### src/rtl/cgra_conf_mux.sv
// cgra_conf_mux: run-time configurable N-to-1 selector for CGRA interconnect.
// The select value is staged in a shadow register over the config bus and
// moved into the active select on a global commit strobe. The selected
// data/valid then passes through PIPE stallable register stages.
module cgra_conf_mux #(
  parameter int unsigned WIDTH   = 16,
  parameter int unsigned NINPUTS = 7,
  parameter int unsigned SEL_W   = $clog2(NINPUTS),
  parameter int unsigned PIPE    = 1,
  parameter logic [7:0]  CONF_ID = 8'h00
) (
  input  logic                       clk,
  input  logic                       rst,
  input  logic                       en,
  input  logic                       conf_valid,
  input  logic [7:0]                 conf_id,
  input  logic [7:0]                 conf_sel,
  input  logic                       conf_commit,
  input  logic [NINPUTS*WIDTH-1:0]   in_data,
  input  logic [NINPUTS-1:0]         in_valid,
  output logic [WIDTH-1:0]           out_data,
  output logic                       out_valid,
  output logic                       sel_err
);

  logic [SEL_W-1:0] r_shadow;
  logic [SEL_W-1:0] r_active;
  logic             r_sel_err;
  logic [WIDTH-1:0] w_sel_data;
  logic             w_sel_valid;
  logic             w_oor;

  // Upper conf_sel bits are ignored, and en is irrelevant when PIPE=0.
  logic [8:0]       w_unused;
  assign w_unused = {en, conf_sel};

  // Shadow captures addressed writes; commit copies the pre-write shadow.
  always_ff @(posedge clk) begin
    if (rst) begin
      r_shadow <= '0;
      r_active <= '0;
    end else begin
      if (conf_commit) r_active <= r_shadow;
      if (conf_valid && (conf_id == CONF_ID)) r_shadow <= conf_sel[SEL_W-1:0];
    end
  end

  assign w_oor = (32'(r_active) >= NINPUTS);

  // Out-of-range select flag, registered every cycle regardless of en.
  always_ff @(posedge clk) begin
    if (rst) r_sel_err <= 1'b0;
    else     r_sel_err <= w_oor;
  end

  assign sel_err = r_sel_err;

  // Selection stage: unmatched (out-of-range) selects yield zero data/valid.
  always_comb begin
    w_sel_data  = '0;
    w_sel_valid = 1'b0;
    for (int unsigned k = 0; k < NINPUTS; k++) begin
      if (32'(r_active) == k) begin
        w_sel_data  = in_data[k*WIDTH +: WIDTH];
        w_sel_valid = in_valid[k];
      end
    end
  end

  generate
    if (PIPE == 0) begin : g_comb
      assign out_data  = w_sel_data;
      assign out_valid = w_sel_valid;
    end else begin : g_pipe
      logic [WIDTH-1:0] r_pd [PIPE];
      logic             r_pv [PIPE];

      // Output pipeline: all stages advance together on en, hold otherwise.
      always_ff @(posedge clk) begin
        if (rst) begin
          for (int unsigned s = 0; s < PIPE; s++) begin
            r_pd[s] <= '0;
            r_pv[s] <= 1'b0;
          end
        end else if (en) begin
          r_pd[0] <= w_sel_data;
          r_pv[0] <= w_sel_valid;
          for (int unsigned s = 1; s < PIPE; s++) begin
            r_pd[s] <= r_pd[s-1];
            r_pv[s] <= r_pv[s-1];
          end
        end
      end

      assign out_data  = r_pd[PIPE-1];
      assign out_valid = r_pv[PIPE-1];
    end
  endgenerate

endmodule
### config.mk
export PLATFORM = ihp-sg13g2
export DESIGN_NAME = cgra_conf_mux
export DESIGN_NICKNAME = d
export VERILOG_FILES = /design/src/rtl/cgra_conf_mux.sv
export SDC_FILE = /design/constraint.sdc
export NUM_CORES = 1
export LEC_CHECK = 0
export ABC_AREA = 1
export BUFFER_PORTS_ARGS = -buffer_cell sg13g2_buf_2
export CORE_ASPECT_RATIO = 0.9
export CORE_UTILIZATION = 50
export CTS_BUF_LIST = sg13g2_buf_2 sg13g2_buf_4 sg13g2_buf_8
export CTS_CLUSTER_DIAMETER = 120
export DETAILED_ROUTE_END_ITERATION = 10
export PLACE_DENSITY = 0.89
export SLEW_MARGIN = 20
export SYNTH_ARGS = -nofsm -noshare
export SYNTH_HDL_FRONTEND = slang
export SYNTH_SLANG_ARGS = --single-unit
export TNS_END_PERCENT = 30
### constraint.sdc
create_clock -name clk -period 2.2 [get_ports clk]
set_input_delay 0.33 -clock clk [delete_from_list [all_inputs] [get_ports clk]]
set_output_delay 0.33 -clock clk [all_outputs]
set_load 0.03 [all_outputs]
==> results of run 1 <==
## registers in the layout, indices dropped and copies added (netlist names)
name	cells
g_pipe.r_pd	16
r_active	3
r_shadow	3
g_pipe.r_pv	1
sel_err	1
## layout by cell type, fill, tap and decap left out, types with 4 or more instances in the layout
master,instances
nor2_1,28
buf_1,31
tiehi,24
buf_4,5
nand3_1,82
nand2_2,10
nand2_1,147
dfrbpq_1,24
nand3b_1,4
inv_1,5
buf_2,152
a21oi_1,6
nor2b_1,18
## layer usage
| layer | up-vias | share of wire | GRT usage | routed length, um |
|---|---|---|---|---|
| Metal1 | 1537 | - | - | - |
| Metal2 | 1193 | 0.53 | 0.2696 | 6433 |
| Metal3 | 71 | 0.43 | 0.1618 | 5210 |
| Metal4 | 0 | 0.032 | 0 | 388 |
| Metal5 | - | 0 | 0 | 0 |
## worst paths after layout
kind / endpoint / slack [ps] / depth (start not counted)
setup reg to reg: g_pipe.r_pd[0][3]$_SDFFCE_PN0P_ / 830 / 10
hold reg to reg: r_shadow[2]$_SDFFE_PP0P_ / 290 / 2
hold / removal: sel_err$_SDFF_PP0_ / 290 / 2
setup / recovery: g_pipe.r_pd[0][3]$_SDFFCE_PN0P_ / 830 / 10
## cells by family (layout without fill, tap and decap cells)
family | count (synthesis) | after routing
buf+inv | 26 | 194
other cells | 1 | 24
flops | 24 | 24
simple gates | 298 | 298
compound gates | 9 | 9
## layout make-up
| cell class | instances | area, um^2 | area share |
|---|---|---|---|
| Multi-Input combinational cell | 307 | 2520 | 0.4513 |
| Timing Repair Buffer | 183 | 1604 | 0.2872 |
| Sequential cell | 24 | 1176 | 0.2105 |
| Tie cell | 24 | 174.2 | 0.03119 |
| Clock buffer | 5 | 72.58 | 0.01300 |
| Inverter | 6 | 38.10 | 0.006823 |
## report_power, final
group          total [mW]  internal, mW  switching (mW)
Combinational       0.259         0.121           0.138
Clock               0.178        0.0839          0.0938
Sequential          0.630         0.621         0.00876
## worst max-delay path, stage by stage (launching register included)
cell and delay [ps]:
dfrbpq_1 240, inv_1 100, nor2_2 150, buf_1 200, buf_1 220, nand3_1 110
nand2_1 60, nor2_1 50, nand2_1 40, nand2_1 50, nand2_1 40
## metrics by stage
step | area, um^2 | worst slack, ps | utilization
after CTS | 5585 | 824.9 | 0.7175
after detailed placement | 5512 | 834.8 | 0.7082
after global routing | 5585 | 695.4 | 0.7175
final | 5585 | 833.2 | 0.7175
after floorplan | 4153 | 1270 | -
after global placement | 5512 | 862.5 | 0.7082
==> impl_metrics.csv, run 1 <==
group,metric,value,unit
outcome,status,"finished clean",
global_route,grt_use_total,0.1049,
critical_path,endpoint_kind,"flop",
final_layout,syn2layout_area_growth,40.10,%
drt,drt_iter0_markers,229,
critical_path,start_kind,"flop",
final_layout,fillers,435,
yosys,synth.avg_cell_area,11.13,um^2
drt,firstDrtPassIters,4,
timing,grt_setup_unrepaired,"false",
yosys,yosysTopAreaCell,"dfrbpq_1",
drt,totalWireLength,12.03,mm
critical_path,arrival,1450,ps
yosys,synth-seq-cells,24,
floorplanning,fp.dieArea,0.01546,mm^2
yosys,synth-xor-area-share,0,
placed_design,dp_hpwl,10.38,mm
hold_path,min_path_type,"in2reg",
pwr,ir_drop,2538,uV
placed_design,gp_congestion,0.5453,
timing,hold_violations,0,
floorplanning,rows,22,
timing,tightest_slew,396.3,ps
timing,fin_crit,1367,ps
yosys,synth_comb_area_leader,"simple AND/OR/NAND/NOR gates",
final_layout,instances_no_fill,549,
floorplanning,taps,0,
yosys,syn_inst,358,
clocking,cts_resized,0,
yosys,ys_top_cells_by_count,"nand2_1 (147), nand3_1 (82), nor2_1 (28), dfrbpq_1 (24), nor2b_1 (18)",
pwr,power_density,191.0,mW/mm^2
yosys,synth.area.mux_share,0,
run,max-cap-violations,0,
yosys,netlist.area_leader.share,0.2949,
yosys,netlist_area,0.003986,mm^2
global_route,grt_pass1_wl,17.98,mm
clocking,clk_latency,190,ps
timing,max-slew-margin-rel,0.8419,
final_layout,layout.nets,691,
critical_path,cp_max_fo,8,
global_route,globalRouteOverflowTotal,0,
yosys,synth_compound_area_frac,0.02048,
floorplanning,fp.dieW,129.1,um
yosys,synth.yosys.seq_area_share,0.2949,
global_route,grt_pass1_vias,2788,
floorplanning,chipHeight,119.7,um
yosys,ys_warn_count,1,
yosys,yosys-top-cells-area,"dfrbpq_1 (29%), nand2_1 (27%), nand3_1 (19%)",
global_route,antenna_found_initial,0,
drt,route.detailed.drc,0,
critical_path,rr_startpoint,"r_active[1]$_SDFFE_PP0P_",
clocking,cts_setup_buffers,0,
yosys,yosysMostFrequentCell,"nand2_1",
timing,whs,285.0,ps
timing,drv_fanout,0,
placed_design,port-buffer-count,152,
clocking,cts_tree,"built",
clocking,cts.htree.levels,2,
timing,setup_tns,0,ps
timing,skew,3.806,ps
drt,ant_nets,0,
floorplanning,io_pins,158,
final_layout,diodes,0,
yosys,synth_ff_type,"dfrbpq_1",
critical_path,startpoint,"r_active[1]$_SDFFE_PP0P_",
pwr,power,1.067,mW
floorplanning,core,0.007784,mm^2
pwr,p_leak,163.1,nW
clocking,holdBufCountCts,0,
yosys,yosys.area_share.simple,0.6117,
critical_path,required,2280,ps
floorplanning,initial_core_util,0.5121,
final_layout,drive_above_1_share,0.3169,
clocking,clock_sinks,24,
timing,period_share,0.6213,
drt,avgRoutedWirePerCell,21.92,um
timing,slew_violations,0,
timing,fmax,0.7317,GHz
yosys,ys_types,20,
clocking,ctsLongestPathBuffers,2,
drt,via_per_inst,5.102,
timing,setup_viol,0,
hold_path,worstHoldStart,"rst",
critical_path,crit_type,"reg2reg",
clocking,clockRootBuffer,"buf_4",
drt,vias,2801,
clocking,cts_buffers,5,
clocking,cts.clk_slew.worst_paths,50,ps
global_route,grt_max_degree,9,
placed_design,dpl.cell_count,544,
Note: power is estimated with default switching activity, not from simulation.
==> inputs of run 2 (changes only) <==
CORE_UTILIZATION = 47   (was 50)
PLACE_DENSITY = 0.84   (was 0.89)
clock period = 1.3 ns   (was 2.2 ns; I/O delays follow)
==> run 2 against run 1 <==
  * Combinational power up 73%
  * Sequential power up 70%
  * Routed wire length up 5.1%
  * Worst setup slack worse by 700 ps
  * Global-route usage up 0.26 points
  * Cell area up 1.6%
  * Maximum frequency up 17%
  * Utilization down 1.0 points
  * Critical path type unchanged
==> impl_metrics.csv, run 2 (synthesis results as in run 1) <==
group,metric,value,unit
outcome,status,"finished clean",
run,max-cap-violations,0,
floorplanning,fp.dieW,132.1,um
drt,totalWireLength,12.65,mm
timing,period_share,0.8969,
placed_design,dp_hpwl,10.86,mm
final_layout,layout.nets,697,
final_layout,syn2layout_area_growth,42.33,%
drt,ant_nets,0,
drt,route.metal3.wl,5.425,mm
placed_design,port-buffer-count,152,
final_layout,largestRegisters,"g_pipe.r_pd: 16 flops, r_active: 3 flops, r_shadow: 3 flops",
clocking,cts_buffers,5,
timing,grt_setup_unrepaired,"false",
clocking,ctsLongestPathBuffers,2,
floorplanning,io_pins,158,
final_layout,final_cell_mix,"buf_2 (158), nand2_1 (147), nand3_1 (82)",
final_layout,layout_commonest_cell,"buf_2",
timing,fin_crit,1166,ps
timing,tightest_slew,206.5,ps
floorplanning,taps,0,
global_route,grt_pass1_vias,2928,
timing,hold_violations,0,
floorplanning,fp.dieArea,0.01616,mm^2
timing,max-slew-margin-rel,0.9176,
pwr,power,1.817,mW
drt,firstDrtPassIters,4,
drt,via_per_inst,5.180,
drt,drt_iter0_markers,216,
critical_path,endpoint_kind,"flop",
pwr,p_leak,171.6,nW
global_route,antenna_found_initial,0,
clocking,cts.clk_slew.worst_paths,50,ps
floorplanning,initial_core_util,0.4968,
global_route,grt_pass1_wl,19.15,mm
final_layout,diodes,0,
floorplanning,rows,22,
floorplanning,core,0.008023,mm^2
placed_design,gp_congestion,0.5617,
timing,fmax,0.8576,GHz
critical_path,start_kind,"flop",
global_route,globalRouteOverflowTotal,0,
final_layout,largest_reg_flops,16,
critical_path,crit_type,"reg2reg",
hold_path,min_path_type,"in2reg",
drt,avgRoutedWirePerCell,22.79,um
clocking,cts_tree,"built",
final_layout,regMostFlops,"g_pipe.r_pd",
timing,slew_violations,0,
pwr,power_density,320.3,mW/mm^2
critical_path,arrival,1250,ps
critical_path,cp_max_fo,7,
drt,metal2_length,6.706,mm
final_layout,drive_above_1_share,0.3297,
timing,setup_tns,0,ps
clocking,clockRootBuffer,"buf_4",
drt,dr_wl_metal4,496,um
timing,skew,6.036,ps
clocking,cts.htree.levels,2,
drt,vias,2875,
global_route,grt_use_total,0.1075,
pwr,ir_drop,7140,uV
clocking,cts_setup_buffers,0,
global_route,grt_max_degree,9,
clocking,clock_sinks,24,
timing,drv_fanout,0,
timing,setup_viol,0,
floorplanning,chipHeight,122.4,um
critical_path,required,1380,ps
clocking,clk_latency,190,ps
drt,route.detailed.drc,0,
-- run 2: final cells by class --
class,count,area [um^2]
tie,24,174.2
inverter,6,38.10
fill,466,2350
clock buffer,5,72.58
sequential,24,1178
timing repair buffer,189,1691
multi-input combinational,307,2520
-- run 2: worst max-delay path, stage by stage, from the launching register on --
cell      delay, ps
dfrbpq_1        250
inv_1           100
nor2_2          120
buf_2           170
buf_2           130
nand3_1          80
nand2_1          50
nor2_1           50
nand2_1          40
nand2_1          50
nand2_1          40
-- run 2: routing by layer --
layer	GRT usage	part of all wire	vias to the layer above
Metal1	-	-	1543
Metal2	0.2886	0.53	1239
Metal3	0.1606	0.43	91
Metal4	0.0006154	0.039	2
Metal5	0	0.0015	-
-- run 2: repair_timing --
action,CTS,global route
resized for setup,0,1
endpoints found under the setup margin,0,1
hold buffers,0,0
endpoints found under the hold margin,0,0
-- run 2: through the flow --
stage	hold slack [ps]	area (um^2)	setup WS, ps	util	cells
finish	153.3	5674	134.0	0.7071	555
CTS	143.8	5672	112.1	0.7069	555
global route	143.8	5674	16.43	0.7071	555
detailed placement	280.1	5599	132.2	0.6979	550
global placement	278.8	5599	166.0	0.6979	550
floorplan	253.1	4153	369.9	-	381
-- run 2: power by group --
part | total, mW | internal (mW) | switching, mW
registers | 1.07 | 1.05 | 0.0174
logic | 0.447 | 0.211 | 0.236
clock network | 0.301 | 0.142 | 0.159
-- run 2: final timing paths --
check	start	endpoint	slack, ps	cells past startpoint
max	r_active[1]$_SDFFE_PP0P_	g_pipe.r_pd[0][3]$_SDFFCE_PN0P_	130	10
min	conf_commit	r_active[0]$_SDFFE_PP0P_	150	2
max reg2reg	r_active[1]$_SDFFE_PP0P_	g_pipe.r_pd[0][3]$_SDFFCE_PN0P_	130	10
min reg2reg	r_shadow[1]$_SDFFE_PP0P_	r_shadow[1]$_SDFFE_PP0P_	290	2
==> inputs of run 3 (changes only) <==
CORE_MARGIN = 35   (was default)
CTS_BUF_LIST = sg13g2_buf_4   (was sg13g2_buf_2 sg13g2_buf_4 sg13g2_buf_8)
==> run 3 against run 2 <==
  * Routed wire length is 23% higher
  * Largest power group unchanged
  * Global-route usage is 3.0 points lower
  * Highest routed layer is now Metal4
  * Total power is 0.88% higher
  * Critical path depth is 1 lower
==> impl_metrics.csv, run 3 (synthesis results as in run 1) <==
group,metric,value,unit
critical_path,slowest_stage,"dfrbpq_1",
placed_design,post-place-ws,137.2,ps
timing,setup_tns,0,ps
critical_path,cp_max_fo,7,
clocking,cts_resized,0,
timing,skew,4.477,ps
global_route,grt_pass1_wl,21.87,mm
timing,drv_fanout,0,
floorplanning,io_pins,158,
final_layout,regMostFlops,"g_pipe.r_pd",
critical_path,arrival,1270,ps
drt,firstDrtPassIters,4,
final_layout,regArea,0.001176,mm^2
drt,via_per_inst,5.211,
timing,fin_crit,1188,ps
timing,tightest_slew,206.6,ps
final_layout,largestRegisters,"g_pipe.r_pd: 16 flops, r_active: 3 flops, r_shadow: 3 flops",
clocking,holdBufCountCts,0,
placed_design,gp_congestion,0.6083,
final_layout,syn2layout_area_growth,41.78,%
critical_path,required,1380,ps
final_layout,final_cell_mix,"buf_2 (156), nand2_1 (147), nand3_1 (82)",
global_route,grt_pass1_vias,2837,
hold_path,whs_path_depth,2,
global_route,grt_use_total,0.07736,
timing,setup_viol,0,
drt,avgRoutedWirePerCell,28.09,um
clocking,clk_latency,200,ps
pwr,ir_drop,6273,uV
floorplanning,fp.dieArea,0.02629,mm^2
floorplanning,chipHeight,157.4,um
critical_path,crit_type,"reg2reg",
final_layout,layout_commonest_cell,"buf_2",
final_layout,fillers,477,
drt,vias,2892,
critical_path,r2r-end,"g_pipe.r_pd[0][13]$_SDFFCE_PN0P_",
timing,setup_slack,112.1,ps
timing,fmax,0.8418,GHz
clocking,clock_sinks,24,
timing,max-slew-margin-rel,0.9176,
critical_path,worst-r2r-setup-slack,110,ps
outcome,status,"finished clean",
floorplanning,initial_core_util,0.4944,
placed_design,dp_hpwl,13.78,mm
drt,totalWireLength,15.59,mm
final_layout,layout.nets,697,
timing,hold_violations,0,
hold_path,worstHoldStart,"conf_commit",
run,max-cap-violations,0,
clocking,ctsLongestPathBuffers,2,
drt,drt_iter0_markers,201,
critical_path,startpoint,"r_active[0]$_SDFFE_PP0P_",
final_layout,diodes,0,
critical_path,rr_startpoint,"r_active[0]$_SDFFE_PP0P_",
pwr,p_leak,174.5,nW
hold_path,holdPathEnd,"r_active[0]$_SDFFE_PP0P_",
floorplanning,core,0.008063,mm^2
clocking,cts.clk_slew.worst_paths,50,ps
critical_path,cpMostUsedCell,"nand2_1",
timing,period_share,0.9138,
clocking,cts.htree.levels,2,
final_layout,drive_above_1_share,0.3225,
drt,route.detailed.drc,0,
clocking,cts_buffers,5,
global_route,grt_max_degree,9,
pwr,power_density,324.4,mW/mm^2
critical_path,start_kind,"flop",
timing,grt_setup_unrepaired,"false",
final_layout,largest_reg_flops,16,
floorplanning,fp.dieW,167.1,um
drt,ant_nets,0,
critical_path,slowest_delay,250,ps
global_route,antenna_found_initial,0,
timing,slew_violations,0,
floorplanning,rows,22,
clocking,cts_tree,"built",
floorplanning,taps,0,
clocking,cts_setup_buffers,0,
global_route,globalRouteOverflowTotal,0,
placed_design,port-buffer-count,152,
clocking,clockRootBuffer,"buf_4",
hold_path,min_path_type,"in2reg",
critical_path,reg2reg_depth,9,
critical_path,endpoint_kind,"flop",
final_layout,multi_input_area,0.002520,mm^2
critical_path,crit_chain,"inv_1 > nor2_2 > buf_1 > nand3_1 > nand2_1 > nor2_1 > nand2_1 > nand2_1 > nand2_1",
-- run 3: worst max-delay path by stage --
| stage | depth (start not counted) | end | slack, ps |
|---|---|---|---|
| 5_1_grt | 9 | g_pipe.r_pd[0][13]$_SDFFCE_PN0P_ | 4 |
| 2_1_floorplan | 9 | g_pipe.r_pd[0][12]$_SDFFCE_PN0P_ | 370 |
| 3_5_place_dp | 9 | g_pipe.r_pd[0][4]$_SDFFCE_PN0P_ | 140 |
| 3_3_place_gp | 9 | g_pipe.r_pd[0][9]$_SDFFCE_PN0P_ | 180 |
| 6_report | 9 | g_pipe.r_pd[0][13]$_SDFFCE_PN0P_ | 110 |
| 4_1_cts | 9 | g_pipe.r_pd[0][4]$_SDFFCE_PN0P_ | 120 |
-- run 3: metrics by stage --
| step | utilization | hold WS [ps] | cell area, um^2 | power, mW | cells |
|---|---|---|---|---|---|
| global placement | 0.6919 | 279.5 | 5579 | 1.519 | 550 |
| finish | 0.7009 | 147.9 | 5652 | 1.833 | 555 |
| detailed placement | 0.6919 | 285.7 | 5579 | 1.533 | 550 |
| floorplan | - | 253.1 | 4153 | 1.304 | 381 |
| CTS | 0.7009 | 136.1 | 5652 | 1.831 | 555 |
| global route | 0.7009 | 138.8 | 5652 | 1.896 | 555 |
-- run 3: per-layer routing --
metal / track usage / wire length, um
Metal3: 0.1174 / 6693
Metal5: 0 / 0
Metal2: 0.1983 / 8276
Metal4: 0.003771 / 619
-- run 3: critical path: cells and delay by family, from the launching register on --
family / cells / cell delay, ps
and+or+nand+nor: 7 / 530
buffers and inverters: 2 / 300
DFF: 1 / 250
-- run 3: power by group --
part           total, mW  switching (mW)  internal (mW)
sequential          1.07          0.0176           1.05
clock              0.311           0.169          0.142
combinational      0.454           0.242          0.211
-- run 3: cell type report --
class                           instances  area share
Clock buffer                            5     0.01284
Inverter                                6    0.006742
Multi-Input combinational cell        307      0.4459
Sequential cell                        24      0.2080
Tie cell                               24     0.03082
Timing Repair Buffer                  189      0.2957
